Note: the PDK is modified. The flow below ran on ASAP7 with modified .lib files, in which the cells' delays, pin capacitances and power were randomly rescaled. The results are therefore not those of the original ASAP7. The other PDK files (.lef, .gds, wire RC) are unchanged.

### config.mk
export PLATFORM = asap7
export DESIGN_NAME = ssp_apb_xfer_ctrl_flat
export DESIGN_NICKNAME = d
export VERILOG_FILES = /design/src/rtl/ssp_apb_xfer_ctrl_if.sv /design/src/rtl/ssp_apb_xfer_ctrl.sv /design/src/flat_wrapper.sv
export SDC_FILE = /design/constraint.sdc
export NUM_CORES = 1
export LEC_CHECK = 0
export ABC_AREA = 1
export BUFFER_PORTS_ARGS = -buffer_cell BUFx2_ASAP7_75t_R
export CORE_MARGIN = 1
export CORE_UTILIZATION = 45
export CORNER = TC
export CTS_CLUSTER_SIZE = 25
export DETAILED_ROUTE_END_ITERATION = 8
export PLACE_DENSITY = 0.76
export SYNTH_ARGS = -nofsm -noshare
export SYNTH_HDL_FRONTEND = slang
export SYNTH_SLANG_ARGS = --single-unit
export TC_NLDM_LIB_FILES = /design/modified/asap7sc7p5t_AO_RVT_TT_nldm_211120.lib /design/modified/asap7sc7p5t_INVBUF_RVT_TT_nldm_220122.lib /design/modified/asap7sc7p5t_OA_RVT_TT_nldm_211120.lib /design/modified/asap7sc7p5t_SIMPLE_RVT_TT_nldm_211120.lib /design/modified/asap7sc7p5t_SEQ_RVT_TT_nldm_220123.lib
### constraint.sdc
# times in ps, capacitances in fF
create_clock -name PCLK -period 510 [get_ports PCLK]
set_input_delay 76.5 -clock PCLK [delete_from_list [all_inputs] [get_ports PCLK]]
set_output_delay 76.5 -clock PCLK [all_outputs]
set_load 0.5 [all_outputs]
### src/rtl/ssp_apb_xfer_ctrl_if.sv
// Bundles the client command/stream signals and the APB2 bus.
// The controller takes the master side and the client/SSP side takes the slave side.
interface ssp_apb_xfer_ctrl_if;
    logic        start;
    logic [4:0]  len;
    logic [15:0] cfg_cr0;
    logic [7:0]  cfg_cpsr;
    logic        cfg_lbm;
    logic [15:0] tx_data;
    logic        tx_valid;
    logic        tx_ready;
    logic [15:0] rx_data;
    logic        rx_valid;
    logic        busy;
    logic        done;
    logic        timeout_err;
    logic [9:0]  PADDR;
    logic        PSEL;
    logic        PENABLE;
    logic        PWRITE;
    logic [15:0] PWDATA;
    logic [15:0] PRDATA;

    modport master (
        input  start, len, cfg_cr0, cfg_cpsr, cfg_lbm, tx_data, tx_valid, PRDATA,
        output tx_ready, rx_data, rx_valid, busy, done, timeout_err,
               PADDR, PSEL, PENABLE, PWRITE, PWDATA
    );

    modport slave (
        output start, len, cfg_cr0, cfg_cpsr, cfg_lbm, tx_data, tx_valid, PRDATA,
        input  tx_ready, rx_data, rx_valid, busy, done, timeout_err,
               PADDR, PSEL, PENABLE, PWRITE, PWDATA
    );
endinterface

### src/rtl/ssp_apb_xfer_ctrl.sv
// APB2 master that configures a PL022 SSP and moves one burst of 1..16 frames
// through it, reporting completion with done or timeout_err.
module ssp_apb_xfer_ctrl #(
    parameter int MAX_WORDS  = 16,
    parameter int POLL_LIMIT = 255,
    parameter int FIFO_DEPTH = 8
) (
    input  logic               PCLK,
    input  logic               PRESETn,
    ssp_apb_xfer_ctrl_if.master bus
);
    localparam logic [9:0] ADDR_CR0  = 10'd0;
    localparam logic [9:0] ADDR_CR1  = 10'd1;
    localparam logic [9:0] ADDR_DR   = 10'd2;
    localparam logic [9:0] ADDR_SR   = 10'd3;
    localparam logic [9:0] ADDR_CPSR = 10'd4;
    localparam logic [4:0] MAX_LEN   = 5'(MAX_WORDS);
    localparam logic [4:0] FIFO_LIM  = 5'(FIFO_DEPTH);
    localparam logic [7:0] POLL_LAST = 8'(POLL_LIMIT - 1);

    typedef enum logic [4:0] {
        S_IDLE,
        S_CR1_OFF_SETUP, S_CR1_OFF_ACCESS,
        S_CR0_SETUP,     S_CR0_ACCESS,
        S_CPSR_SETUP,    S_CPSR_ACCESS,
        S_CR1_ON_SETUP,  S_CR1_ON_ACCESS,
        S_POLL_SETUP,    S_POLL_ACCESS,
        S_DECIDE,
        S_RD_SETUP,      S_RD_ACCESS,
        S_WR_SETUP,      S_WR_ACCESS,
        S_FIN_SETUP,     S_FIN_ACCESS,
        S_DONE,
        S_ABORT_SETUP,   S_ABORT_ACCESS,
        S_ERR
    } state_t;

    state_t      state_reg, state_next;
    logic [4:0]  len_reg, tx_cnt_reg, rx_cnt_reg;
    logic [7:0]  poll_cnt_reg;
    logic [15:0] cr0_reg;
    logic [7:0]  cpsr_reg;
    logic        lbm_reg;
    logic        tnf_reg, rne_reg;
    logic [15:0] tx_word_reg;
    logic [15:0] rx_data_reg;
    logic        rx_valid_reg;

    logic [4:0]  in_flight;
    logic        rx_pending, tx_room;
    logic        tx_ready_c;
    logic        psel_c, penable_c, pwrite_c;
    logic [9:0]  paddr_c;
    logic [15:0] pwdata_c;

    assign in_flight  = tx_cnt_reg - rx_cnt_reg;
    assign rx_pending = (rx_cnt_reg < len_reg) && rne_reg;
    assign tx_room    = (tx_cnt_reg < len_reg) && tnf_reg && (in_flight < FIFO_LIM);

    always_ff @(posedge PCLK or negedge PRESETn) begin
        if (!PRESETn) begin
            state_reg <= S_IDLE;
        end else begin
            state_reg <= state_next;
        end
    end

    always_comb begin
        state_next = state_reg;
        tx_ready_c = 1'b0;
        case (state_reg)
            S_IDLE:           if (bus.start) state_next = (bus.len == 5'd0) ? S_DONE : S_CR1_OFF_SETUP;
            S_CR1_OFF_SETUP:  state_next = S_CR1_OFF_ACCESS;
            S_CR1_OFF_ACCESS: state_next = S_CR0_SETUP;
            S_CR0_SETUP:      state_next = S_CR0_ACCESS;
            S_CR0_ACCESS:     state_next = S_CPSR_SETUP;
            S_CPSR_SETUP:     state_next = S_CPSR_ACCESS;
            S_CPSR_ACCESS:    state_next = S_CR1_ON_SETUP;
            S_CR1_ON_SETUP:   state_next = S_CR1_ON_ACCESS;
            S_CR1_ON_ACCESS:  state_next = S_POLL_SETUP;
            S_POLL_SETUP:     state_next = S_POLL_ACCESS;
            S_POLL_ACCESS:    state_next = (poll_cnt_reg == POLL_LAST) ? S_ABORT_SETUP : S_DECIDE;
            S_DECIDE: begin
                // Draining RX first keeps the SSP receive FIFO from overflowing.
                if (rx_pending) begin
                    state_next = S_RD_SETUP;
                end else if (tx_room) begin
                    tx_ready_c = 1'b1;
                    state_next = bus.tx_valid ? S_WR_SETUP : S_POLL_SETUP;
                end else if (rx_cnt_reg == len_reg) begin
                    state_next = S_FIN_SETUP;
                end else begin
                    state_next = S_POLL_SETUP;
                end
            end
            S_RD_SETUP:       state_next = S_RD_ACCESS;
            S_RD_ACCESS:      state_next = S_POLL_SETUP;
            S_WR_SETUP:       state_next = S_WR_ACCESS;
            S_WR_ACCESS:      state_next = S_POLL_SETUP;
            S_FIN_SETUP:      state_next = S_FIN_ACCESS;
            S_FIN_ACCESS:     state_next = S_DONE;
            S_DONE:           state_next = S_IDLE;
            S_ABORT_SETUP:    state_next = S_ABORT_ACCESS;
            S_ABORT_ACCESS:   state_next = S_ERR;
            S_ERR:            state_next = S_IDLE;
            default:          state_next = S_IDLE;
        endcase
    end

    // APB outputs decode purely from state, so an asynchronous reset drops PSEL at once.
    always_comb begin
        psel_c    = 1'b0;
        pwrite_c  = 1'b0;
        paddr_c   = 10'd0;
        pwdata_c  = 16'd0;
        case (state_reg)
            S_CR1_OFF_SETUP, S_CR1_OFF_ACCESS, S_FIN_SETUP, S_FIN_ACCESS,
            S_ABORT_SETUP, S_ABORT_ACCESS: begin
                psel_c = 1'b1; pwrite_c = 1'b1; paddr_c = ADDR_CR1;
            end
            S_CR0_SETUP, S_CR0_ACCESS: begin
                psel_c = 1'b1; pwrite_c = 1'b1; paddr_c = ADDR_CR0; pwdata_c = cr0_reg;
            end
            S_CPSR_SETUP, S_CPSR_ACCESS: begin
                psel_c = 1'b1; pwrite_c = 1'b1; paddr_c = ADDR_CPSR; pwdata_c = {8'd0, cpsr_reg};
            end
            S_CR1_ON_SETUP, S_CR1_ON_ACCESS: begin
                psel_c = 1'b1; pwrite_c = 1'b1; paddr_c = ADDR_CR1; pwdata_c = {14'd0, 1'b1, lbm_reg};
            end
            S_POLL_SETUP, S_POLL_ACCESS: begin
                psel_c = 1'b1; paddr_c = ADDR_SR;
            end
            S_RD_SETUP, S_RD_ACCESS: begin
                psel_c = 1'b1; paddr_c = ADDR_DR;
            end
            S_WR_SETUP, S_WR_ACCESS: begin
                psel_c = 1'b1; pwrite_c = 1'b1; paddr_c = ADDR_DR; pwdata_c = tx_word_reg;
            end
            default: ;
        endcase
    end

    assign penable_c = (state_reg == S_CR1_OFF_ACCESS) || (state_reg == S_CR0_ACCESS) ||
                       (state_reg == S_CPSR_ACCESS)    || (state_reg == S_CR1_ON_ACCESS) ||
                       (state_reg == S_POLL_ACCESS)    || (state_reg == S_RD_ACCESS) ||
                       (state_reg == S_WR_ACCESS)      || (state_reg == S_FIN_ACCESS) ||
                       (state_reg == S_ABORT_ACCESS);

    always_ff @(posedge PCLK or negedge PRESETn) begin
        if (!PRESETn) begin
            len_reg      <= 5'd0;
            tx_cnt_reg   <= 5'd0;
            rx_cnt_reg   <= 5'd0;
            poll_cnt_reg <= 8'd0;
            cr0_reg      <= 16'd0;
            cpsr_reg     <= 8'd0;
            lbm_reg      <= 1'b0;
            tnf_reg      <= 1'b0;
            rne_reg      <= 1'b0;
            tx_word_reg  <= 16'd0;
            rx_data_reg  <= 16'd0;
            rx_valid_reg <= 1'b0;
        end else begin
            rx_valid_reg <= 1'b0;
            case (state_reg)
                S_IDLE: begin
                    if (bus.start) begin
                        len_reg      <= (bus.len > MAX_LEN) ? MAX_LEN : bus.len;
                        cr0_reg      <= bus.cfg_cr0;
                        cpsr_reg     <= bus.cfg_cpsr;
                        lbm_reg      <= bus.cfg_lbm;
                        tx_cnt_reg   <= 5'd0;
                        rx_cnt_reg   <= 5'd0;
                        poll_cnt_reg <= 8'd0;
                        tnf_reg      <= 1'b0;
                        rne_reg      <= 1'b0;
                    end
                end
                S_POLL_ACCESS: begin
                    tnf_reg      <= bus.PRDATA[1];
                    rne_reg      <= bus.PRDATA[2];
                    poll_cnt_reg <= poll_cnt_reg + 8'd1;
                end
                S_DECIDE: begin
                    if (state_next == S_RD_SETUP) begin
                        poll_cnt_reg <= 8'd0;
                    end else if (state_next == S_WR_SETUP) begin
                        poll_cnt_reg <= 8'd0;
                        tx_word_reg  <= bus.tx_data;
                        tx_cnt_reg   <= tx_cnt_reg + 5'd1;
                    end
                end
                S_RD_ACCESS: begin
                    rx_data_reg  <= bus.PRDATA;
                    rx_valid_reg <= 1'b1;
                    rx_cnt_reg   <= rx_cnt_reg + 5'd1;
                end
                default: ;
            endcase
        end
    end

    assign bus.PSEL        = psel_c;
    assign bus.PENABLE     = penable_c;
    assign bus.PWRITE      = pwrite_c;
    assign bus.PADDR       = paddr_c;
    assign bus.PWDATA      = pwdata_c;
    assign bus.tx_ready    = tx_ready_c;
    assign bus.rx_data     = rx_data_reg;
    assign bus.rx_valid    = rx_valid_reg;
    assign bus.busy        = (state_reg != S_IDLE);
    assign bus.done        = (state_reg == S_DONE);
    assign bus.timeout_err = (state_reg == S_ERR);
endmodule

### src/flat_wrapper.sv
// flat-port wrapper written by rule: the top's interface ports become plain ports
module ssp_apb_xfer_ctrl_flat 
#(
    parameter int MAX_WORDS  = 16,
    parameter int POLL_LIMIT = 255,
    parameter int FIFO_DEPTH = 8
)
  (PCLK, PRESETn, bus_start, bus_len, bus_cfg_cr0, bus_cfg_cpsr, bus_cfg_lbm, bus_tx_data, bus_tx_valid, bus_PRDATA, bus_tx_ready, bus_rx_data, bus_rx_valid, bus_busy, bus_done, bus_timeout_err, bus_PADDR, bus_PSEL, bus_PENABLE, bus_PWRITE, bus_PWDATA);
  ssp_apb_xfer_ctrl_if bus_i ();
  input  logic PCLK;
  input  logic PRESETn;
  input wire logic [$bits(bus_i.start)-1:0] bus_start;
  input wire logic [$bits(bus_i.len)-1:0] bus_len;
  input wire logic [$bits(bus_i.cfg_cr0)-1:0] bus_cfg_cr0;
  input wire logic [$bits(bus_i.cfg_cpsr)-1:0] bus_cfg_cpsr;
  input wire logic [$bits(bus_i.cfg_lbm)-1:0] bus_cfg_lbm;
  input wire logic [$bits(bus_i.tx_data)-1:0] bus_tx_data;
  input wire logic [$bits(bus_i.tx_valid)-1:0] bus_tx_valid;
  input wire logic [$bits(bus_i.PRDATA)-1:0] bus_PRDATA;
  output wire logic [$bits(bus_i.tx_ready)-1:0] bus_tx_ready;
  output wire logic [$bits(bus_i.rx_data)-1:0] bus_rx_data;
  output wire logic [$bits(bus_i.rx_valid)-1:0] bus_rx_valid;
  output wire logic [$bits(bus_i.busy)-1:0] bus_busy;
  output wire logic [$bits(bus_i.done)-1:0] bus_done;
  output wire logic [$bits(bus_i.timeout_err)-1:0] bus_timeout_err;
  output wire logic [$bits(bus_i.PADDR)-1:0] bus_PADDR;
  output wire logic [$bits(bus_i.PSEL)-1:0] bus_PSEL;
  output wire logic [$bits(bus_i.PENABLE)-1:0] bus_PENABLE;
  output wire logic [$bits(bus_i.PWRITE)-1:0] bus_PWRITE;
  output wire logic [$bits(bus_i.PWDATA)-1:0] bus_PWDATA;
  assign bus_i.start = bus_start;
  assign bus_i.len = bus_len;
  assign bus_i.cfg_cr0 = bus_cfg_cr0;
  assign bus_i.cfg_cpsr = bus_cfg_cpsr;
  assign bus_i.cfg_lbm = bus_cfg_lbm;
  assign bus_i.tx_data = bus_tx_data;
  assign bus_i.tx_valid = bus_tx_valid;
  assign bus_i.PRDATA = bus_PRDATA;
  assign bus_tx_ready = bus_i.tx_ready;
  assign bus_rx_data = bus_i.rx_data;
  assign bus_rx_valid = bus_i.rx_valid;
  assign bus_busy = bus_i.busy;
  assign bus_done = bus_i.done;
  assign bus_timeout_err = bus_i.timeout_err;
  assign bus_PADDR = bus_i.PADDR;
  assign bus_PSEL = bus_i.PSEL;
  assign bus_PENABLE = bus_i.PENABLE;
  assign bus_PWRITE = bus_i.PWRITE;
  assign bus_PWDATA = bus_i.PWDATA;
  ssp_apb_xfer_ctrl #(.MAX_WORDS(MAX_WORDS), .POLL_LIMIT(POLL_LIMIT), .FIFO_DEPTH(FIFO_DEPTH)) u_core (.PCLK(PCLK), .PRESETn(PRESETn), .bus(bus_i));
endmodule
### asap7_excerpts/config.mk
# Some lines of asap7/config.mk
# The design's config.mk overrides what is set with ?=.
export DONT_USE_CELLS          = *x1p*_ASAP7* *xp*_ASAP7*
export DONT_USE_CELLS          += SDF* ICG*
export MIN_ROUTING_LAYER       ?= M2
export MIN_CLK_ROUTING_LAYER   ?= M4
export MAX_ROUTING_LAYER       ?= M7
### asap7_excerpts/tech.lef
# Some lines of asap7/lef/asap7_tech_1x_201209.lef
LAYER M2
  TYPE ROUTING ;
  DIRECTION HORIZONTAL ;
  WIDTH 0.018 ;
  PITCH 0.045 0.036 ;
END M2
LAYER M3
  TYPE ROUTING ;
  DIRECTION VERTICAL ;
  PITCH 0.036 ;
  WIDTH 0.018 ;
END M3
LAYER M4
  TYPE ROUTING ;
  DIRECTION HORIZONTAL ;
  PITCH 0.048 ;
  WIDTH 0.024 ;
END M4
LAYER M5
  TYPE ROUTING ;
  DIRECTION VERTICAL ;
  PITCH 0.048 ;
  WIDTH 0.024 ;
END M5
LAYER M6
  TYPE ROUTING ;
  DIRECTION HORIZONTAL ;
  PITCH 0.064 ;
  WIDTH 0.032 ;
END M6
LAYER M7
  TYPE ROUTING ;
  DIRECTION VERTICAL ;
  PITCH 0.064 ;
  WIDTH 0.032 ;
  TYPE ROUTING ;
  DIRECTION VERTICAL ;
END M7
# Some lines of asap7/lef/asap7sc7p5t_28_R_1x_220121a.lef
SITE asap7sc7p5t
  CLASS CORE ;
  SIZE 0.054 BY 0.270 ;
END asap7sc7p5t
### asap7_excerpts/setRC.tcl
# Some lines of asap7/setRC.tcl
# kohm/um and fF/um, for estimates until the routed wires are extracted.
set_layer_rc -layer M2 -resistance 4.62311E-02 -capacitance 1.84542E-01
set_layer_rc -layer M3 -resistance 3.63251E-02 -capacitance 1.53955E-01
set_layer_rc -layer M4 -resistance 2.03083E-02 -capacitance 1.89434E-01
set_layer_rc -layer M5 -resistance 1.93005E-02 -capacitance 1.71593E-01
set_layer_rc -layer M6 -resistance 1.18619E-02 -capacitance 1.76146E-01
set_layer_rc -layer M7 -resistance 1.25311E-02 -capacitance 1.47030E-01
set_wire_rc -signal -resistance 3.23151E-02 -capacitance 1.73323E-01
set_wire_rc -clock -resistance 5.13971E-02 -capacitance 1.44549E-01
### asap7_excerpts/modified/cells.lib
/* Modified .lib (not the original ASAP7 values) */
/* An excerpt, not the whole library; the values are the modified ones that the flow read. It holds,
   for a selection of cell families, the type with the most instances after synthesis of run 1. It
   also covers part of the worst setup path after layout of run 1. Some of that path's arcs have
   their delay table, with only the index points near the path's slews and loads. Of an arc's
   conditions, only those that set its delay on the path are kept. The other tables are samples, cut
   to their first index points. Units and nominal conditions, the same in each file, are given once.
   Other cells, attributes and tables are omitted. */
/* /design/modified/asap7sc7p5t_AO_RVT_TT_nldm_211120.lib (modified) */
library (asap7sc7p5t_AO_RVT_TT_nldm_211120) {
  delay_model : table_lookup;
  capacitive_load_unit (1,ff);
  leakage_power_unit : "1pW";
  time_unit : "1ps";
  voltage_unit : "1V";
  nom_voltage : 0.7;
  lu_table_template (delay_template_7x7_x1) {
    variable_1 : input_net_transition;
    variable_2 : total_output_net_capacitance;
  }
  cell (AO21x1_ASAP7_75t_R) {
    area : 0.08748;
    leakage_power () {
      value : 65.5198;
    }
    pin (Y) {
      direction : output;
      function : "(A1 * A2) + (B)";
    }
    pin (A1) {
      direction : input;
      capacitance : 0.583826;
    }
    pin (A2) {
      direction : input;
      capacitance : 0.598521;
    }
    pin (B) {
      direction : input;
      capacitance : 0.599274;
    }
  }
  cell (AOI21x1_ASAP7_75t_R) {
    area : 0.11664;
    pin (Y) {
      direction : output;
      function : "(!A1 * !B) + (!A2 * !B)";
      timing () {
        related_pin : "B";
        timing_sense : negative_unate;
        timing_type : combinational;
        when : "(A1 * !A2)";
        cell_rise (delay_template_7x7_x1) {
          index_1 ("5, 10, 20");
          index_2 ("0.72, 1.44");
          values ( \
            "9.35125, 11.9844", \
            "10.6962, 13.3772", \
            "13.5413, 16.31" \
          );
        }
      }
    }
    pin (A1) {
      direction : input;
      capacitance : 1.16815;
    }
    pin (A2) {
      direction : input;
      capacitance : 1.01145;
    }
    pin (B) {
      direction : input;
      capacitance : 1.19109;
    }
  }
}
/* /design/modified/asap7sc7p5t_INVBUF_RVT_TT_nldm_220122.lib (modified) */
library (asap7sc7p5t_INVBUF_RVT_TT_nldm_211120) {
  lu_table_template (delay_template_7x7_x1) {
    variable_1 : input_net_transition;
    variable_2 : total_output_net_capacitance;
  }
  power_lut_template (power_template_7x7_x1) {
    variable_1 : input_transition_time;
    variable_2 : total_output_net_capacitance;
  }
  cell (BUFx2_ASAP7_75t_R) {
    area : 0.0729;
    leakage_power () {
      value : 91.4054;
    }
    pin (Y) {
      direction : output;
      function : "A";
    }
    pin (A) {
      direction : input;
      capacitance : 0.523593;
    }
  }
  cell (BUFx3_ASAP7_75t_R) {
    area : 0.08748;
    pin (Y) {
      direction : output;
      function : "A";
      timing () {
        related_pin : "A";
        timing_sense : positive_unate;
        timing_type : combinational;
        cell_rise (delay_template_7x7_x1) {
          index_1 ("20, 40");
          index_2 ("1.44, 2.88, 5.76");
          values ( \
            "18.3594, 20.4935, 24.2649", \
            "23.0644, 25.2621, 29.0966" \
          );
        }
      }
    }
    pin (A) {
      direction : input;
      capacitance : 0.616998;
    }
  }
  cell (INVx1_ASAP7_75t_R) {
    area : 0.04374;
    leakage_power () {
      value : 28.6489;
    }
    pin (Y) {
      direction : output;
      function : "!A";
      timing () {
        related_pin : "A";
        timing_sense : negative_unate;
        timing_type : combinational;
        cell_fall (delay_template_7x7_x1) {
          index_1 ("5, 10, 20, 40, 80");
          index_2 ("0.72, 1.44, 2.88");
          values ( \
            "5.70492, 7.97641, 12.4242", \
            "7.32737, 9.65162, 14.095", \
            "9.60079, 12.7056, 17.4816", \
            "12.6055, 16.9315, 23.354", \
            "16.4896, 22.532, 31.5368" \
          );
        }
      }
      internal_power () {
        related_pin : "A";
        rise_power (power_template_7x7_x1) {
          index_1 ("5, 10, 20");
          index_2 ("0.72, 1.44, 2.88");
          values ( \
            "0.0923978, 0.0948153, 0.0964486", \
            "0.0883401, 0.0906209, 0.0913193", \
            "0.0869174, 0.0883591, 0.0912251" \
          );
        }
      }
    }
    pin (A) {
      direction : input;
      capacitance : 0.539337;
    }
  }
}
/* /design/modified/asap7sc7p5t_OA_RVT_TT_nldm_211120.lib (modified) */
library (asap7sc7p5t_OA_RVT_TT_nldm_211120) {
  lu_table_template (delay_template_7x7_x1) {
    variable_1 : input_net_transition;
    variable_2 : total_output_net_capacitance;
  }
  cell (OAI21x1_ASAP7_75t_R) {
    area : 0.11664;
    leakage_power () {
      value : 79.8484;
    }
    pin (Y) {
      direction : output;
      function : "(!A1 * !A2) + (!B)";
      timing () {
        related_pin : "B";
        timing_sense : negative_unate;
        timing_type : combinational;
        when : "(!A1 * A2)";
        cell_fall (delay_template_7x7_x1) {
          index_1 ("20, 40, 80");
          index_2 ("1.44, 2.88");
          values ( \
            "17.1072, 22.0852", \
            "22.1656, 28.5712", \
            "28.8878, 37.5999" \
          );
        }
      }
    }
    pin (A1) {
      direction : input;
      capacitance : 0.94554;
    }
    pin (A2) {
      direction : input;
      capacitance : 0.809622;
    }
    pin (B) {
      direction : input;
      capacitance : 1.06309;
    }
  }
}
/* /design/modified/asap7sc7p5t_SIMPLE_RVT_TT_nldm_211120.lib (modified) */
library (asap7sc7p5t_SIMPLE_RVT_TT_nldm_211120) {
  lu_table_template (delay_template_7x7_x1) {
    variable_1 : input_net_transition;
    variable_2 : total_output_net_capacitance;
  }
  power_lut_template (power_template_7x7_x1) {
    variable_1 : input_transition_time;
    variable_2 : total_output_net_capacitance;
  }
  cell (AND3x1_ASAP7_75t_R) {
    area : 0.08748;
    leakage_power () {
      value : 87.6612;
    }
    pin (Y) {
      direction : output;
      function : "(A * B * C)";
      timing () {
        related_pin : "A";
        timing_sense : positive_unate;
        timing_type : combinational;
        cell_rise (delay_template_7x7_x1) {
          index_1 ("5, 10, 20");
          index_2 ("0.72, 1.44, 2.88");
          values ( \
            "32.8548, 38.5284, 48.2313", \
            "34.7985, 40.5431, 50.1345", \
            "39.0977, 44.6771, 54.363" \
          );
        }
      }
    }
    pin (A) {
      direction : input;
      capacitance : 0.707706;
    }
    pin (B) {
      direction : input;
      capacitance : 0.663618;
    }
    pin (C) {
      direction : input;
      capacitance : 0.662748;
    }
  }
  cell (FAx1_ASAP7_75t_R) {
    area : 0.20412;
    leakage_power () {
      value : 106.094;
    }
    pin (CON) {
      direction : output;
      function : "(!A * !B) + (!A * !CI) + (!B * !CI)";
      timing () {
        related_pin : "CI";
        timing_sense : negative_unate;
        timing_type : combinational;
        when : "(A * !B)";
        cell_fall (delay_template_7x7_x1) {
          index_1 ("10, 20");
          index_2 ("1.44, 2.88");
          values ( \
            "23.2786, 33.0184", \
            "26.911, 36.7605" \
          );
        }
      }
    }
    pin (SN) {
      direction : output;
      function : "(A * B * !CI) + (A * !B * CI) + (!A * B * CI) + (!A * !B * !CI)";
    }
    pin (A) {
      direction : input;
      capacitance : 2.39332;
    }
    pin (B) {
      direction : input;
      capacitance : 2.61569;
    }
    pin (CI) {
      direction : input;
      capacitance : 1.95774;
    }
  }
  cell (NAND2x1_ASAP7_75t_R) {
    area : 0.08748;
    leakage_power () {
      value : 88.4984;
    }
    pin (Y) {
      direction : output;
      function : "(!A) + (!B)";
      timing () {
        related_pin : "A";
        timing_sense : negative_unate;
        timing_type : combinational;
        cell_rise (delay_template_7x7_x1) {
          index_1 ("5, 10");
          index_2 ("0.72, 1.44");
          values ( \
            "15.6694, 20.1454", \
            "18.2597, 22.8825" \
          );
        }
      }
    }
    pin (A) {
      direction : input;
      capacitance : 1.13871;
    }
    pin (B) {
      direction : input;
      capacitance : 1.13888;
    }
  }
  cell (NOR2x1_ASAP7_75t_R) {
    area : 0.08748;
    leakage_power () {
      value : 61.5471;
    }
    pin (Y) {
      direction : output;
      function : "(!A * !B)";
      timing () {
        related_pin : "B";
        timing_sense : negative_unate;
        timing_type : combinational;
        cell_rise (delay_template_7x7_x1) {
          index_1 ("10, 20");
          index_2 ("0.72, 1.44");
          values ( \
            "8.93637, 11.711", \
            "11.2957, 14.5592" \
          );
        }
      }
      internal_power () {
        related_pin : "B";
        rise_power (power_template_7x7_x1) {
          index_1 ("5, 10");
          index_2 ("0.72, 1.44, 2.88");
          values ( \
            "0.152814, 0.155809, 0.157961", \
            "0.14797, 0.152578, 0.153856" \
          );
        }
      }
    }
    pin (A) {
      direction : input;
      capacitance : 1.26171;
    }
    pin (B) {
      direction : input;
      capacitance : 1.28165;
    }
  }
  cell (OR4x1_ASAP7_75t_R) {
    area : 0.10206;
    leakage_power () {
      value : 60.4023;
    }
    pin (Y) {
      direction : output;
      function : "(A) + (B) + (C) + (D)";
      timing () {
        related_pin : "A";
        timing_sense : positive_unate;
        timing_type : combinational;
        cell_rise (delay_template_7x7_x1) {
          index_1 ("5, 10, 20");
          index_2 ("0.72, 1.44, 2.88");
          values ( \
            "15.251, 18.7153, 25.2953", \
            "17.1663, 20.6141, 27.2002", \
            "20.4601, 23.91, 30.5047" \
          );
        }
      }
    }
    pin (A) {
      direction : input;
      capacitance : 0.679639;
    }
    pin (B) {
      direction : input;
      capacitance : 0.629115;
    }
    pin (C) {
      direction : input;
      capacitance : 0.624466;
    }
    pin (D) {
      direction : input;
      capacitance : 0.646644;
    }
  }
  cell (TIEHIx1_ASAP7_75t_R) {
    area : 0.04374;
    leakage_power () {
      value : 0.920675;
    }
    pin (H) {
      direction : output;
      function : "1";
    }
  }
  cell (XOR2x2_ASAP7_75t_R) {
    area : 0.16038;
    leakage_power () {
      value : 220.151;
    }
    pin (Y) {
      direction : output;
      function : "(A * !B) + (!A * B)";
      timing () {
        related_pin : "A";
        timing_sense : positive_unate;
        timing_type : combinational;
        when : "!B";
        cell_rise (delay_template_7x7_x1) {
          index_1 ("5, 10, 20");
          index_2 ("1.44, 2.88");
          values ( \
            "30.9084, 36.1503", \
            "32.527, 37.7654", \
            "35.5282, 40.7422" \
          );
        }
      }
    }
    pin (A) {
      direction : input;
      capacitance : 1.105;
    }
    pin (B) {
      direction : input;
      capacitance : 1.16644;
    }
  }
}
/* /design/modified/asap7sc7p5t_SEQ_RVT_TT_nldm_220123.lib (modified) */
library (asap7sc7p5t_SEQ_RVT_TT_nldm_220123) {
  lu_table_template (delay_template_7x7) {
    variable_1 : input_net_transition;
    variable_2 : total_output_net_capacitance;
  }
  power_lut_template (passive_power_template_7x1) {
    variable_1 : input_transition_time;
  }
  cell (DFFASRHQNx1_ASAP7_75t_R) {
    area : 0.37908;
    leakage_power () {
      value : 190.446;
    }
    pin (QN) {
      direction : output;
      function : "IQN";
      timing () {
        related_pin : "CLK";
        timing_sense : non_unate;
        timing_type : rising_edge;
        cell_rise (delay_template_7x7) {
          index_1 ("20, 40");
          index_2 ("1.44, 2.88, 5.76");
          values ( \
            "86.1956, 98.1315, 117.876", \
            "93.9841, 105.935, 125.685" \
          );
        }
      }
    }
    pin (CLK) {
      direction : input;
      capacitance : 0.486044;
      internal_power () {
        when : "(!D * !RESETN * !SETN * !QN)";
        rise_power (passive_power_template_7x1) {
          index_1 ("5, 10");
          values ( \
            "0.296386, 0.29316" \
          );
        }
      }
    }
    pin (D) {
      direction : input;
      capacitance : 0.589763;
    }
    pin (RESETN) {
      direction : input;
      capacitance : 0.776779;
    }
    pin (SETN) {
      direction : input;
      capacitance : 1.13342;
    }
    ff (IQN,IQNN) {
      clear : "!SETN";
      clocked_on : "CLK";
      next_state : "!D";
      preset : "!RESETN";
    }
  }
}
The following results are with the modified .lib, not the original.
# Yosys cells after proc, flatten, opt, wreduce, memory -nomap -nowiden

Index checks and enable logic that the tools add are counted.

Bits in registers: 88
Input port bits: 66

$add $sub $neg: 4
$lt $le $gt $ge: 4
Equal/unequal tests: 29
Muxes and demuxes: 29
Bitwise logic cells: 1
Reductions and logical operators: 34

Operators with widths:

| operator                                                        | count |
|---|---|
| 5-bit one-hot mux with 18 select lines                          | 1 |
| 16-bit one-hot mux with 4 select lines                          | 1 |
| 5-bit by 4-bit == test with 1-bit output, second input constant | 10 |
| 5-bit two-way mux                                               | 10 |
| 5-bit == test, second input constant                            | 6 |
| 8-bit two-way mux                                               | 3 |
| 8-bit one-hot mux with 3 select lines                           | 1 |
| 5-bit by 3-bit == test with 1-bit output, second input constant | 4 |
| 5-bit one-hot mux with 2 select lines                           | 2 |
| 18-bit OR reduction                                             | 1 |
| 14-bit OR reduction                                             | 1 |
| 3-bit one-hot mux with 4 select lines                           | 1 |
| 5-bit by 1-bit adder with 5-bit output, second input constant   | 2 |
| 5-bit by 2-bit == test with 1-bit output, second input constant | 2 |
| 5-bit logical NOT                                               | 2 |
| 5-bit < comparator                                              | 2 |
| 2-bit OR reduction                                              | 5 |
| 8-bit by 1-bit adder with 8-bit output, second input constant   | 1 |
| 8-bit == test, second input constant                            | 1 |
| 1-bit logical OR                                                | 8 |
| 8-bit OR reduction                                              | 1 |
| 1-bit two-way mux                                               | 7 |
| 2-bit AND reduction                                             | 3 |
| 3-bit AND reduction                                             | 2 |
| other kinds (18)                                                | 24 |

# Depth between registers and ports, before layout

Gate-level depths: netlist of run 1.

Depth after elaboration: 10
Depth in mapped cells: 16
Mapped depth without buffers: 15

# Least setup slack after synthesis of run 1

Ideal clock, no wire load.

Path type: register -> register
From: register u_core.rx_cnt_reg[1]
To: register u_core.tx_word_reg[10]
Library setup time: 31.1 ps
Arrival time: 501.2 ps
Slack: -22.3 ps
Cell stages (with the launch flop): 16
Path buffers: 1
Period minus slack after synthesis: 532.3 ps
Cells stage by stage: DFFASRHQNx1 > INVx1 > OA211x2 > AOI21x1 > MAJx2 > FAx1 > INVx1 > NOR2x1 > INVx1 > AOI21x1 > OAI21x1 > NOR3x1 > INVx1 > NOR2x2 > BUFx6f > AOI21x1

Word-level cells in the longest chain between the ends: 9
Elaborated cells on any way between the ends: 14

RTL lines:

| element                                       | line                     | RTL |
|---|---|---|
| start, declared                               | ssp_apb_xfer_ctrl.sv:38  | `logic [4:0] len_reg, tx_cnt_reg, rx_cnt_reg;` |
| start signal, assigned                        | ssp_apb_xfer_ctrl.sv:195 | `rx_cnt_reg <= rx_cnt_reg + 5'd1;` |
| 5-bit subtractor                              | ssp_apb_xfer_ctrl.sv:55  | `assign in_flight = tx_cnt_reg - rx_cnt_reg;` |
| 5-bit by 4-bit < comparator with 1-bit output | ssp_apb_xfer_ctrl.sv:57  | `assign tx_room = (tx_cnt_reg < len_reg) && tnf_reg && (in_flight < FIFO_LIM);` |
| 1-bit logical AND                             | ssp_apb_xfer_ctrl.sv:57  |  |
| 5-bit two-way mux                             | ssp_apb_xfer_ctrl.sv:86  | `end else if (tx_room) begin` |
| 5-bit two-way mux (*)                         | ssp_apb_xfer_ctrl.sv:84  | `if (rx_pending) begin` |
| 5-bit one-hot mux with 18 select lines (*)    | ssp_apb_xfer_ctrl.sv:70  | `case (state_reg)` |
| 5-bit by 4-bit == test with 1-bit output      | ssp_apb_xfer_ctrl.sv:184 | `if (state_next == S_RD_SETUP) begin` |
| 1-bit NOT (no line)                           | --                       |  |
| 3-bit AND reduction (no line) (*)             | --                       |  |
| end signal, assigned                          | ssp_apb_xfer_ctrl.sv:188 | `tx_word_reg <= bus.tx_data;` |
| end, declared                                 | ssp_apb_xfer_ctrl.sv:44  | `logic [15:0] tx_word_reg;` |

Every way passes the cells marked *; elsewhere a longest branch is shown, timed or not.
A chain may end at the register's enable or synchronous reset.

# Worst setup path after layout of run 1

From: register u_core.rx_cnt_reg[0]
To: output bus_tx_ready

Word-level cells in the longest chain between the ends: 6
Elaborated cells on any way between the ends: 8

RTL lines:

| element                                       | line                    | RTL |
|---|---|---|
| 5-bit subtractor                              | ssp_apb_xfer_ctrl.sv:55 |  |
| 5-bit by 4-bit < comparator with 1-bit output | ssp_apb_xfer_ctrl.sv:57 |  |
| 1-bit logical AND                             | ssp_apb_xfer_ctrl.sv:57 |  |
| 1-bit two-way mux                             | ssp_apb_xfer_ctrl.sv:86 |  |
| 1-bit two-way mux (*)                         | ssp_apb_xfer_ctrl.sv:84 |  |
| 1-bit two-way mux (*)                         | ssp_apb_xfer_ctrl.sv:70 |  |
| end, declared                                 | flat_wrapper.sv:20      | `output wire logic [$bits(bus_i.tx_ready)-1:0] bus_tx_ready;` |

Marks and branches as above.

# Cells and area after synthesis of run 1, for the excerpt's cell types

Instances and area:

| cell                          | count | area (um^2) |
|---|---|---|
| INVx1                         | 124   | 5.424 |
| NOR2x1                        | 92    | 8.048 |
| DFFASRHQNx1                   | 88    | 33.359 |
| AO21x1                        | 62    | 5.424 |
| AOI21x1                       | 52    | 6.065 |
| OAI21x1                       | 22    | 2.566 |
| BUFx2                         | 22    | 1.604 |
| AND3x1                        | 16    | 1.400 |
| NAND2x1                       | 12    | 1.050 |
| BUFx3                         | 6     | 0.525 |
| XOR2x2                        | 3     | 0.481 |
| OR4x1                         | 3     | 0.306 |
| FAx1                          | 1     | 0.204 |
| TIEHIx1                       | 1     | 0.044 |
| types not in the excerpt (22) | 103   | 12.932 |
| all cells                     | 607   | 79.432 |

# Worst setup path after layout of run 1, arc by arc

Loads are pin plus wire capacitance. Wire resistance can move a delay away from a plain table lookup.

Path type: register -> output
Clock arrival at the launching flip-flop: 58.7 ps

Arc by arc:

| cell        | pins      | edge in and out | input wire delay (ps) | slew at the input (ps) | fanout | load capacitance (fF) | arc delay (ps) |
|---|---|---|---|---|---|---|---|
| DFFASRHQNx1 | CLK -> QN | rise -> rise    | 0.0                   | 25.3                   | 2      | 1.51                  | 88.8 |
| INVx1       | A -> Y    | rise -> fall    | 0.2                   | 37.6                   | 3      | 1.83                  | 18.1 |
| OA211x2     | C -> Y    | fall -> fall    | 0.1                   | 20.6                   | 1      | 1.24                  | 47.6 |
| AOI21x1     | B -> Y    | fall -> rise    | 0.1                   | 16.6                   | 1      | 0.88                  | 13.2 |
| MAJx2       | A -> Y    | rise -> rise    | 0.1                   | 15.0                   | 1      | 2.25                  | 31.6 |
| FAx1        | CI -> CON | rise -> fall    | 0.2                   | 19.9                   | 2      | 2.28                  | 32.6 |
| FAx1        | CON -> SN | fall -> rise    | 0.0                   | 59.5                   | 1      | 0.59                  | 27.7 |
| INVx1       | A -> Y    | rise -> fall    | 0.0                   | 51.6                   | 1      | 1.35                  | 17.9 |
| NOR2x1      | B -> Y    | fall -> rise    | 0.1                   | 19.9                   | 1      | 0.62                  | 10.8 |
| INVx1       | A -> Y    | rise -> fall    | 0.0                   | 14.1                   | 1      | 1.23                  | 10.1 |
| AOI21x1     | B -> Y    | fall -> rise    | 0.0                   | 11.4                   | 1      | 1.12                  | 12.6 |
| OAI21x1     | B -> Y    | rise -> fall    | 0.1                   | 21.5                   | 2      | 2.68                  | 21.8 |
| NOR3x1      | A -> Y    | fall -> rise    | 0.2                   | 35.1                   | 1      | 1.38                  | 17.5 |
| BUFx3       | A -> Y    | rise -> rise    | 0.3                   | 23.4                   | 1      | 0.75                  | 18.1 |

Arrival time: 428.5 ps
Data required time: 433.5 ps
Slack: 5.0 ps

The following results are with the modified .lib, not the original.
==> results of run 1 <==
## power groups by stage
stage / logic, W / registers (W) / clock network, W
floorplan: 0.000461 / 0.000386 / 0
global placement: 0.000550 / 0.000397 / 0
detailed placement: 0.000555 / 0.000398 / 0
CTS: 0.000562 / 0.000390 / 0.000116
global route: 0.000601 / 0.000394 / 0.000123
finish: 0.000567 / 0.000389 / 0.000114
## stage by stage
stage	instance area (µm²)	setup TNS [ps]	utilization [%]	instances	setup slack (ps)
6_report	95.7	0	55.8	910	4.96
5_1_grt	95.7	-17.2	55.8	910	-17.2
4_1_cts	94.9	-3.51	55.4	904	-3.51
3_5_place_dp	92.6	0	54.0	885	8.39
3_3_place_gp	92.6	0	54.0	885	15.1
2_1_floorplan	83.5	0	-	700	3.61
## logic make-up after synthesis
logic type / synth area share (%)
AO/OA/AOI/OAI: 26.9
XOR/XNOR: 0.606
adder cells (fa/ha/maj): 0.422
buffers and inverters: 11.8
flip-flops: 42.0
other: 0.110
AND/OR/NAND/NOR: 18.1
## layout by cell type (no fill, tap or decap), types with 4 or more instances in the layout
cell and n:
NAND2x1 12, AND3x1 16, AND2x2 8, DFFASRHQNx1 88, TIEHIx1 88, OA21x2 10, NOR3x1 6, OAI22x1 4
AO22x1 5, AOI211x1 7, BUFx4 9, INVx1 122, NOR2x2 7, AOI22x1 13, OAI21x1 22, AO32x1 9
AO21x1 62, INVx2 11, NOR2x1 92, BUFx2 108, AOI21x1 52, TIELOx1 7, AO221x1 4, BUFx3 23
## worst max-delay path by stage
stage,startpoint,end,slack [ps],depth (start not counted)
floorplan,u_core.rx_cnt_reg[1]$_DFFE_PN0P_,u_core.tx_word_reg[10]$_DFFE_PN0P_,4,15
global placement,u_core.rx_cnt_reg[1]$_DFFE_PN0P_,u_core.tx_word_reg[10]$_DFFE_PN0P_,15,14
detailed placement,u_core.rx_cnt_reg[1]$_DFFE_PN0P_,u_core.tx_word_reg[14]$_DFFE_PN0P_,8,14
CTS,u_core.rx_cnt_reg[0]$_DFFE_PN0P_,bus_tx_ready,-4,12
global route,u_core.rx_cnt_reg[0]$_DFFE_PN0P_,bus_tx_ready,-17,12
finish,u_core.rx_cnt_reg[0]$_DFFE_PN0P_,bus_tx_ready,5,12
## metal layers
layer | wire length (µm) | GRT usage, %
M2 | 556 | 18.6
M3 | 791 | 16.9
M4 | 124 | 2.18
M5 | 99 | 3.84
M6 | 0 | 0
M7 | 0 | 0
## cell type report
cell class              instances  area (µm²)  share of cell area [%]
flip-flops and latches         88        33.4                    34.9
repair buffers                134        10.4                    10.8
multi-input cells             345        36.7                    38.4
clock buffers                  11        1.11                    1.16
clock inverters                 5       0.948                   0.991
tie cells                      95        4.16                    4.34
well taps                      96        2.80                    2.93
inverters                     136        6.23                    6.51
## worst min-delay path, stage by stage
cell and delay [ps]:
BUFx2 14, INVx1 8, AOI21x1 9
## repair_timing
item,4_1_cts,5_1_grt
pin swaps,2,3
gates resized for setup,0,3
endpoints found under the setup margin,2,45
setup buffers,3,6
==> results.toml, run 1 <==
[status]
outcome = "completed"

[synth]
synthCells = 607
syn_area_um2 = 79.4
syn_area_per_cell_um2 = 0.131
ys_types = 36
async_flop_share_pct = 100
synth.most_common_cell = "INVx1"
ys_warn_count = 1
synth_top_area_share_pct = 42.0
yosys_most_used_dff = "DFFASRHQNx1"
synth_area_leader_cell = "DFFASRHQNx1"
synth_seq_cells = 88
netlist_top_cells_count = "124 x INVx1, 92 x NOR2x1, 88 x DFFASRHQNx1"
yosysSeqAreaShare_pct = 42.0
ys_top_cells_by_area = "DFFASRHQNx1 42%, NOR2x1 10%, AOI21x1 7.6%"

[power]
pwr-share-comb_pct = 53.0
p_seq_share_pct = 36.3
power.density_mw_per_mm2 = 11200
pwr-share-clk_pct = 10.7
p_total_w = 0.00107
p_sw_w = 0.000486
ir_drop_v = 0.00273
leakage_nw = 42.4
sw_frac_of_total_pct = 45.4
p_int_w = 0.000584

[critical_path]
crit_slowest_cell = "DFFASRHQNx1"
cp_top_family = "compound AO/OA/AOI/OAI gates"
critical_path.max_stage_delay_ps = 89
startpoint_type = "register"
crit_path_end_kind = "output pin"
worst-r2r-setup-slack_ps = 22
path_cells = "INVx1, OA211x2, AOI21x1, MAJx2, FAx1, INVx1, NOR2x1, INVx1, AOI21x1, OAI21x1, NOR3x1, BUFx3"
cp_max_fo = 3
reg2regPathDepth = 16
worst_path_most_repeated_cell = "INVx1"
cp.buffers_inverters = 4
r2r_start = "u_core.rx_cnt_reg[0]$_DFFE_PN0P_"
worst_r2r_endpoint = "u_core.tx_cnt_reg[0]$_DFFE_PN0P_"
crit_required_ps = 434
cp.arrival_ps = 429
path_class = "reg2out"

[floorplanning]
dieArea_um2 = 234
dieHeight_um = 15.3
rows = 48
ioPinCount = 116
start_util_pct = 46.3
chipWidth_um = 15.3
fp.coreArea_um2 = 171

[global_route]
grt_overflow = 0
grt_max_degree = 53
grt_use_total_pct = 8.46
grt_pass1_wl_um = 2530
grt_pass1_vias = 5418

[route]
drc = 0
wirelength_um = 1570
drt_iter0_drc = 114
drt-vias-per-instance = 6.27
detail_route.first_pass.iterations = 3
drt-wirelength-per-cell_um = 1.73
vias = 5706
ant_nets = 0

[timing]
tightest_slew_ps = 235
slew_headroom_pct = 26.6
hold_ws_ps = 21.4
finalCritPeriodShare_pct = 99.0
rsz0062_at_grt = "true"
skew_ps = 4.03
period_needed_ps = 505
max_freq_mhz = 1980
finalHoldViolCount = 0
finalSetupViolCount = 0
finalMaxSlewViolations = 0

[cts]
worstSkewPairLatency_ps = 59
clockRootBuffer = "BUFx4"
h-tree-depth = 3
cts_tree = "done"
ctsHoldBuffers = 0
clkTransAtPathRegs_ps = 27
cts_sinks = 88
numCtsBuffers = 9
cts_buffer_depth = 2

[finish]
diodes = 0
fill_cells = 976
drive_gt1_share_pct = 24.3
area_delta_synth_final_pct = 20.4
nets = 876

[place]
portBuffers = 108
hpwl_um = 1240
globalplace.congestion = 0.576

[job]
maxCapViolCount = 0

[worst_hold_path]
min_path_cells = 3
holdPathEnd = "u_core.tx_word_reg[2]$_DFFE_PN0P_"
hold_start = "bus_tx_data[2]"
hold_class = "in2reg"
Power figures use the tool's default switching activity.
==> run 2, diff against run 1 <==
--- a/config.mk
+++ b/config.mk
@@ -5,7 +5,6 @@
 export SDC_FILE = /design/constraint.sdc
 export NUM_CORES = 1
 export LEC_CHECK = 0
-export ABC_AREA = 1
 export BUFFER_PORTS_ARGS = -buffer_cell BUFx2_ASAP7_75t_R
 export CORE_MARGIN = 1
 export CORE_UTILIZATION = 45
The following results are with the modified .lib, not the original.
==> run 2 against run 1 <==
  * The run now ends with setup timing unresolved
  * Combinational power decreased by 1%
  * Wire length fell by 0.57%
  * Critical path depth fell by 1
  * Final area is 4.9% lower
  * Register-to-register slack got worse by 20 ps
  * Count of clock-buffer cells in the layout unchanged
  * Worst hold slack gained 2.2 ps
  * Clock power about the same
==> results.toml, run 2 <==
[status]
outcome = "complete, but fails checks"
violations = "setup timing"

[critical_path]
reg2regPathDepth = 14
path_class = "reg2out"
crit_path_end_kind = "output pin"
cp_max_fo = 2
cp.arrival_ps = 489
startpoint_type = "register"
crit_required_ps = 434

[timing]
slew_headroom_pct = 31.7
skew_ps = 4.36
finalHoldViolCount = 0
layout_setup_ws_ps = -56.0
max_freq_mhz = 1770
finalMaxSlewViolations = 0
finalSetupViolCount = 1
rsz0062_at_grt = "true"
finalCritPeriodShare_pct = 111
hold_ws_ps = 23.7
setup_tns_ps = -56.0
period_needed_ps = 566
tightest_slew_ps = 219

[cts]
h-tree-depth = 3
cts_sinks = 88
cts_buffer_depth = 2
numCtsBuffers = 9
clkTransAtPathRegs_ps = 26
worstSkewPairLatency_ps = 59
cts_tree = "done"
clockRootBuffer = "BUFx4"
ctsHoldBuffers = 0

[worst_hold_path]
hold_class = "in2reg"
min_path_cells = 2

[synth]
synth_seq_cells = 88
async_flop_share_pct = 100
synthCells = 536
yosysSeqAreaShare_pct = 45.1
synth.most_common_cell = "DFFASRHQNx1"
ys_warn_count = 1
ys_top_cells_by_area = "DFFASRHQNx1 45%, AO21x1 10%, INVx1 4.4%"
ys_types = 43
syn_area_um2 = 73.9
synth_top_area_share_pct = 45.1
netlist_top_cells_count = "88 x DFFASRHQNx1, 85 x AO21x1, 74 x INVx1"
yosys_most_used_dff = "DFFASRHQNx1"
synth_area_leader_cell = "DFFASRHQNx1"
syn_area_per_cell_um2 = 0.138

[finish]
layout_common_cells = "107 x BUFx2, 88 x DFFASRHQNx1, 88 x TIEHIx1"
fill_cells = 845
nets = 805
drive_gt1_share_pct = 33.5
layout_commonest_cell = "BUFx2"
diodes = 0
area_delta_synth_final_pct = 23.1

[global_route]
grt_max_degree = 52
grt_pass1_wl_um = 2480
grt_use_total_pct = 8.79
grt_pass1_vias = 5309
grt_overflow = 0

[power]
p_total_w = 0.00105
leakage_nw = 43.4
ir_drop_v = 0.00312
power.density_mw_per_mm2 = 11600

[route]
ant_nets = 0
m2_length_um = 548
drt_iter0_drc = 106
route.m3.wl_um = 764
wirelength_um = 1560
drt-vias-per-instance = 6.75
drc = 0
drt-wirelength-per-cell_um = 1.87
wl_m4_um = 186
detail_route.first_pass.iterations = 4
vias = 5652

[place]
globalplace.congestion = 0.568
portBuffers = 108
hpwl_um = 1180

[floorplanning]
rows = 47
ioPinCount = 116
dieHeight_um = 14.8
chipWidth_um = 14.8
dieArea_um2 = 220
fp.coreArea_um2 = 162
start_util_pct = 45.7

[job]
maxCapViolCount = 0
run 2: area by class of cell:
type	instances	area [µm²]	share of cell area [%]
multi-input cells	328	34.0	37.4
flip-flops and latches	88	33.4	36.7
repair buffers	141	11.3	12.4
tie cells	95	4.16	4.57
inverters	75	3.31	3.64
well taps	94	2.74	3.01
clock buffers	11	1.15	1.27
clock inverters	5	0.933	1.03
run 2: cell families after synthesis:
| group | count (synthesis) | synth area share, % |
|---|---|---|
| compound gates | 171 | 25.5 |
| simple gates | 151 | 19.0 |
| buf+inv | 118 | 8.97 |
| flops | 88 | 45.1 |
| xor+xnor | 3 | 0.670 |
| fa+ha+maj | 3 | 0.631 |
| other cells | 2 | 0.118 |
run 2: what timing repair did:
action | in CTS | in global routing
pin swaps | 4 | 19
endpoints found under the setup margin | 17 | 25
resized for setup | 8 | 4
setup buffers | 3 | 3
gates cloned | 2 | 0
run 2: through the flow:
stage,setup slack [ps],instance area (µm²),util [%],instances
floorplan,-9.10,78.1,-,629
finish,-56.0,91.0,56.3,837
global placement,2.66,87.8,54.3,815
CTS,-58.2,90.7,56.1,836
global route,-73.4,91.0,56.3,837
detailed placement,-5.65,87.8,54.3,815
run 2: where the power goes:
part	leakage (nW)	internal, W	switching (W)	total [W]
registers	9.31	0.000323	0.0000573	0.000380
clock network	1.26	0.0000388	0.0000755	0.000114
logic	32.8	0.000275	0.000284	0.000559
run 2: worst paths after layout:
kind / start / to / slack [ps]
min in group asynchronous: PRESETn / u_core.cr0_reg[11]$_DFFE_PN0P_ / 31
setup reg to reg: u_core.rx_cnt_reg[0]$_DFFE_PN0P_ / u_core.tx_word_reg[11]$_DFFE_PN0P_ / 3
setup / recovery: u_core.rx_cnt_reg[0]$_DFFE_PN0P_ / bus_tx_ready / -56
hold reg to reg: u_core.poll_cnt_reg[7]$_DFFE_PN0P_ / u_core.poll_cnt_reg[7]$_DFFE_PN0P_ / 80
max in group asynchronous: PRESETn / u_core.tx_cnt_reg[0]$_DFFE_PN0P_ / 357
hold / removal: bus_PRDATA[11] / u_core.bus.rx_data[11]$_DFFE_PN0P_ / 24
run 2: critical path, cell delays in order, from the launching register on:
cell and delay, ps:
DFFASRHQNx1 93, INVx2 16, NAND2x1 16, MAJx2 33
MAJx2 34, FAx1 36, XNOR2x1 44, XNOR2x2 62
NAND3x1 30, AOI21x1 15, AND2x2 34, BUFx3 16
run 2: per-layer routing:
metal	global-route usage (%)	vias to the layer above	part of all wire [%]
M1	-	2132	-
M2	19.7	3097	35
M3	17.5	359	49
M4	3.23	64	12
M5	2.75	0	4.0
M6	0	0	0
M7	0	-	0
==> run 3, diff against run 2 <==
--- a/config.mk
+++ b/config.mk
@@ -11,6 +11,7 @@
 export CORNER = TC
 export CTS_CLUSTER_SIZE = 25
 export DETAILED_ROUTE_END_ITERATION = 8
+export MAX_ROUTING_LAYER = M5
 export PLACE_DENSITY = 0.76
 export SYNTH_ARGS = -nofsm -noshare
 export SYNTH_HDL_FRONTEND = slang
The following results are with the modified .lib, not the original.
==> run 3 against run 2 <==
  * The flow still finishes with violations (setup timing)
  * Register-to-register slack worse by 8 ps
  * Global-route usage is 2.7 points higher
  * Wire length increased by 1.5%
  * Clock skew is 0.30 ps higher
  * Worst hold slack worse by 2.4 ps
  * Count of clock-buffer cells in the layout shrank 1
  * Largest cell class unchanged
==> results.toml, run 3 (synthesized netlist as in run 2, its figures left out) <==
[floorplanning]
dieArea_um2 = 220
rows = 47
dieHeight_um = 14.8
ioPinCount = 116
start_util_pct = 45.7
chipWidth_um = 14.8
fp.coreArea_um2 = 162

[route]
drt_iter0_drc = 188
drt-wirelength-per-cell_um = 1.89
wirelength_um = 1590
vias = 5640
drc = 0
detail_route.first_pass.iterations = 4
ant_nets = 0
drt-vias-per-instance = 6.73

[finish]
drive_gt1_share_pct = 33.6
area_delta_synth_final_pct = 23.5
layout_common_cells = "108 x BUFx2, 88 x DFFASRHQNx1, 88 x TIEHIx1"
layout_commonest_cell = "BUFx2"
final_cell_area_um2 = 91.3
nets = 806
stdcell_count = 838
fill_cells = 801
diodes = 0

[critical_path]
crit_required_ps = 434
crit_slowest_cell = "DFFASRHQNx1"
startpoint_type = "register"
crit_path_end_kind = "output pin"
path_cells = "INVx2, NAND2x1, MAJx2, MAJx2, FAx1, XNOR2x1, XNOR2x2, NAND3x1, AOI21x1, AND2x2, BUFx3"
cp.arrival_ps = 496
critical_path.max_stage_delay_ps = 94
worst_path_most_repeated_cell = "MAJx2"
cp_max_fo = 2
path_class = "reg2out"

[timing]
finalHoldViolCount = 0
finalCritPeriodShare_pct = 112
tightest_slew_ps = 219
period_needed_ps = 572
rsz0062_at_grt = "true"
skew_ps = 4.65
hold_ws_ps = 21.3
finalMaxSlewViolations = 0
finalSetupViolCount = 11
max_freq_mhz = 1750
layout_setup_ws_ps = -62.2
slew_headroom_pct = 31.7

[global_route]
grt_use_total_pct = 11.5
grt_pass1_vias = 5311
grt_max_degree = 52
grt_overflow = 0
grt_pass1_wl_um = 2470

[cts]
cts_tree = "done"
ctsHoldBuffers = 0
numCtsBuffers = 9
clkTransAtPathRegs_ps = 28
clockRootBuffer = "BUFx4"
h-tree-depth = 3
cts_buffer_depth = 2
cts_sinks = 88
worstSkewPairLatency_ps = 60

[power]
sw_frac_of_total_pct = 40.0
p_seq_share_pct = 36.0
p_total_w = 0.00106
power.density_mw_per_mm2 = 11600
p_int_w = 0.000634
pwr-share-comb_pct = 53.0
p_sw_w = 0.000422
ir_drop_v = 0.00321
leakage_nw = 43.7
pwr-share-clk_pct = 11.0

[status]
violations = "setup timing"
outcome = "complete, but fails checks"

[place]
postPlaceCellArea_um2 = 87.8
portBuffers = 108
hpwl_um = 1180
globalplace.congestion = 0.628
place_inst = 815

[job]
maxCapViolCount = 0

[worst_hold_path]
hold_class = "in2reg"
==> run 3: worst paths after layout <==
kind	start	endpoint	slack, ps	cells after the start
worst max-delay path	u_core.rx_cnt_reg[0]$_DFFE_PN0P_	bus_tx_ready	-62	11
worst min-delay path	bus_cfg_cr0[5]	u_core.cr0_reg[5]$_DFFE_PN0P_	21	2
worst max register to register	u_core.rx_cnt_reg[0]$_DFFE_PN0P_	u_core.poll_cnt_reg[1]$_DFFE_PN0P_	-5	14
worst min register to register	u_core.poll_cnt_reg[7]$_DFFE_PN0P_	u_core.poll_cnt_reg[7]$_DFFE_PN0P_	82	1
max in group asynchronous	PRESETn	u_core.tx_cnt_reg[1]$_DFFE_PN0P_	354	2
min in group asynchronous	PRESETn	u_core.cr0_reg[5]$_DFFE_PN0P_	32	1
==> run 3: power by group through the flow <==
stage,clock [W],combinational [W],sequential (W)
CTS,0.000118,0.000554,0.000380
detailed placement,0,0.000546,0.000387
finish,0.000117,0.000560,0.000380
global route,0.000125,0.000586,0.000384
global placement,0,0.000538,0.000385
floorplan,0,0.000449,0.000378
==> run 3: per-stage QoR <==
stage               setup TNS [ps]  utilization, %  setup WS [ps]
global route                  -369            56.5          -77.0
floorplan                    -97.3               -          -9.10
global placement                 0            54.3           2.56
detailed placement           -84.7            54.3          -8.35
CTS                          -65.9            56.2          -63.6
finish                       -77.7            56.5          -62.2
==> run 3: layout make-up <==
type                    count  area, µm²  area share (%)
flip-flops and latches     88       33.4            36.5
clock inverters             6       1.28            1.40
multi-input cells         328       34.0            37.3
tie cells                  95       4.16            4.55
well taps                  94       2.74            3.00
clock buffers              10      0.991            1.09
inverters                  75       3.31            3.62
repair buffers            142       11.4            12.5
==> run 3: worst max-delay path, delay by kind of cell, from the launching register on <==
kind                       cells  cell delay (ps)
buffers and inverters          2               32
AOI/OAI and AO/OA              1               15
adders and majority gates      3              106
DFF                            1               94
xor gates and xnor gates       2              107
and+or+nand+nor                3               81
==> run 3: per-layer routing <==
layer | wire (µm) | track usage, % | part of all wire (%)
M6 | 0 | - | 0
M7 | 0 | - | 0
M5 | 62 | 2.54 | 3.9
M4 | 179 | 3.03 | 11
M3 | 779 | 17.9 | 49
M2 | 565 | 19.7 | 36
==> run 3: repair_timing <==
item,CTS,global route
endpoints found under the hold margin,0,0
setup buffers,5,2
setup endpoints to repair,17,35
gates resized for setup,6,5
cloned,1,0
pin swaps,3,19
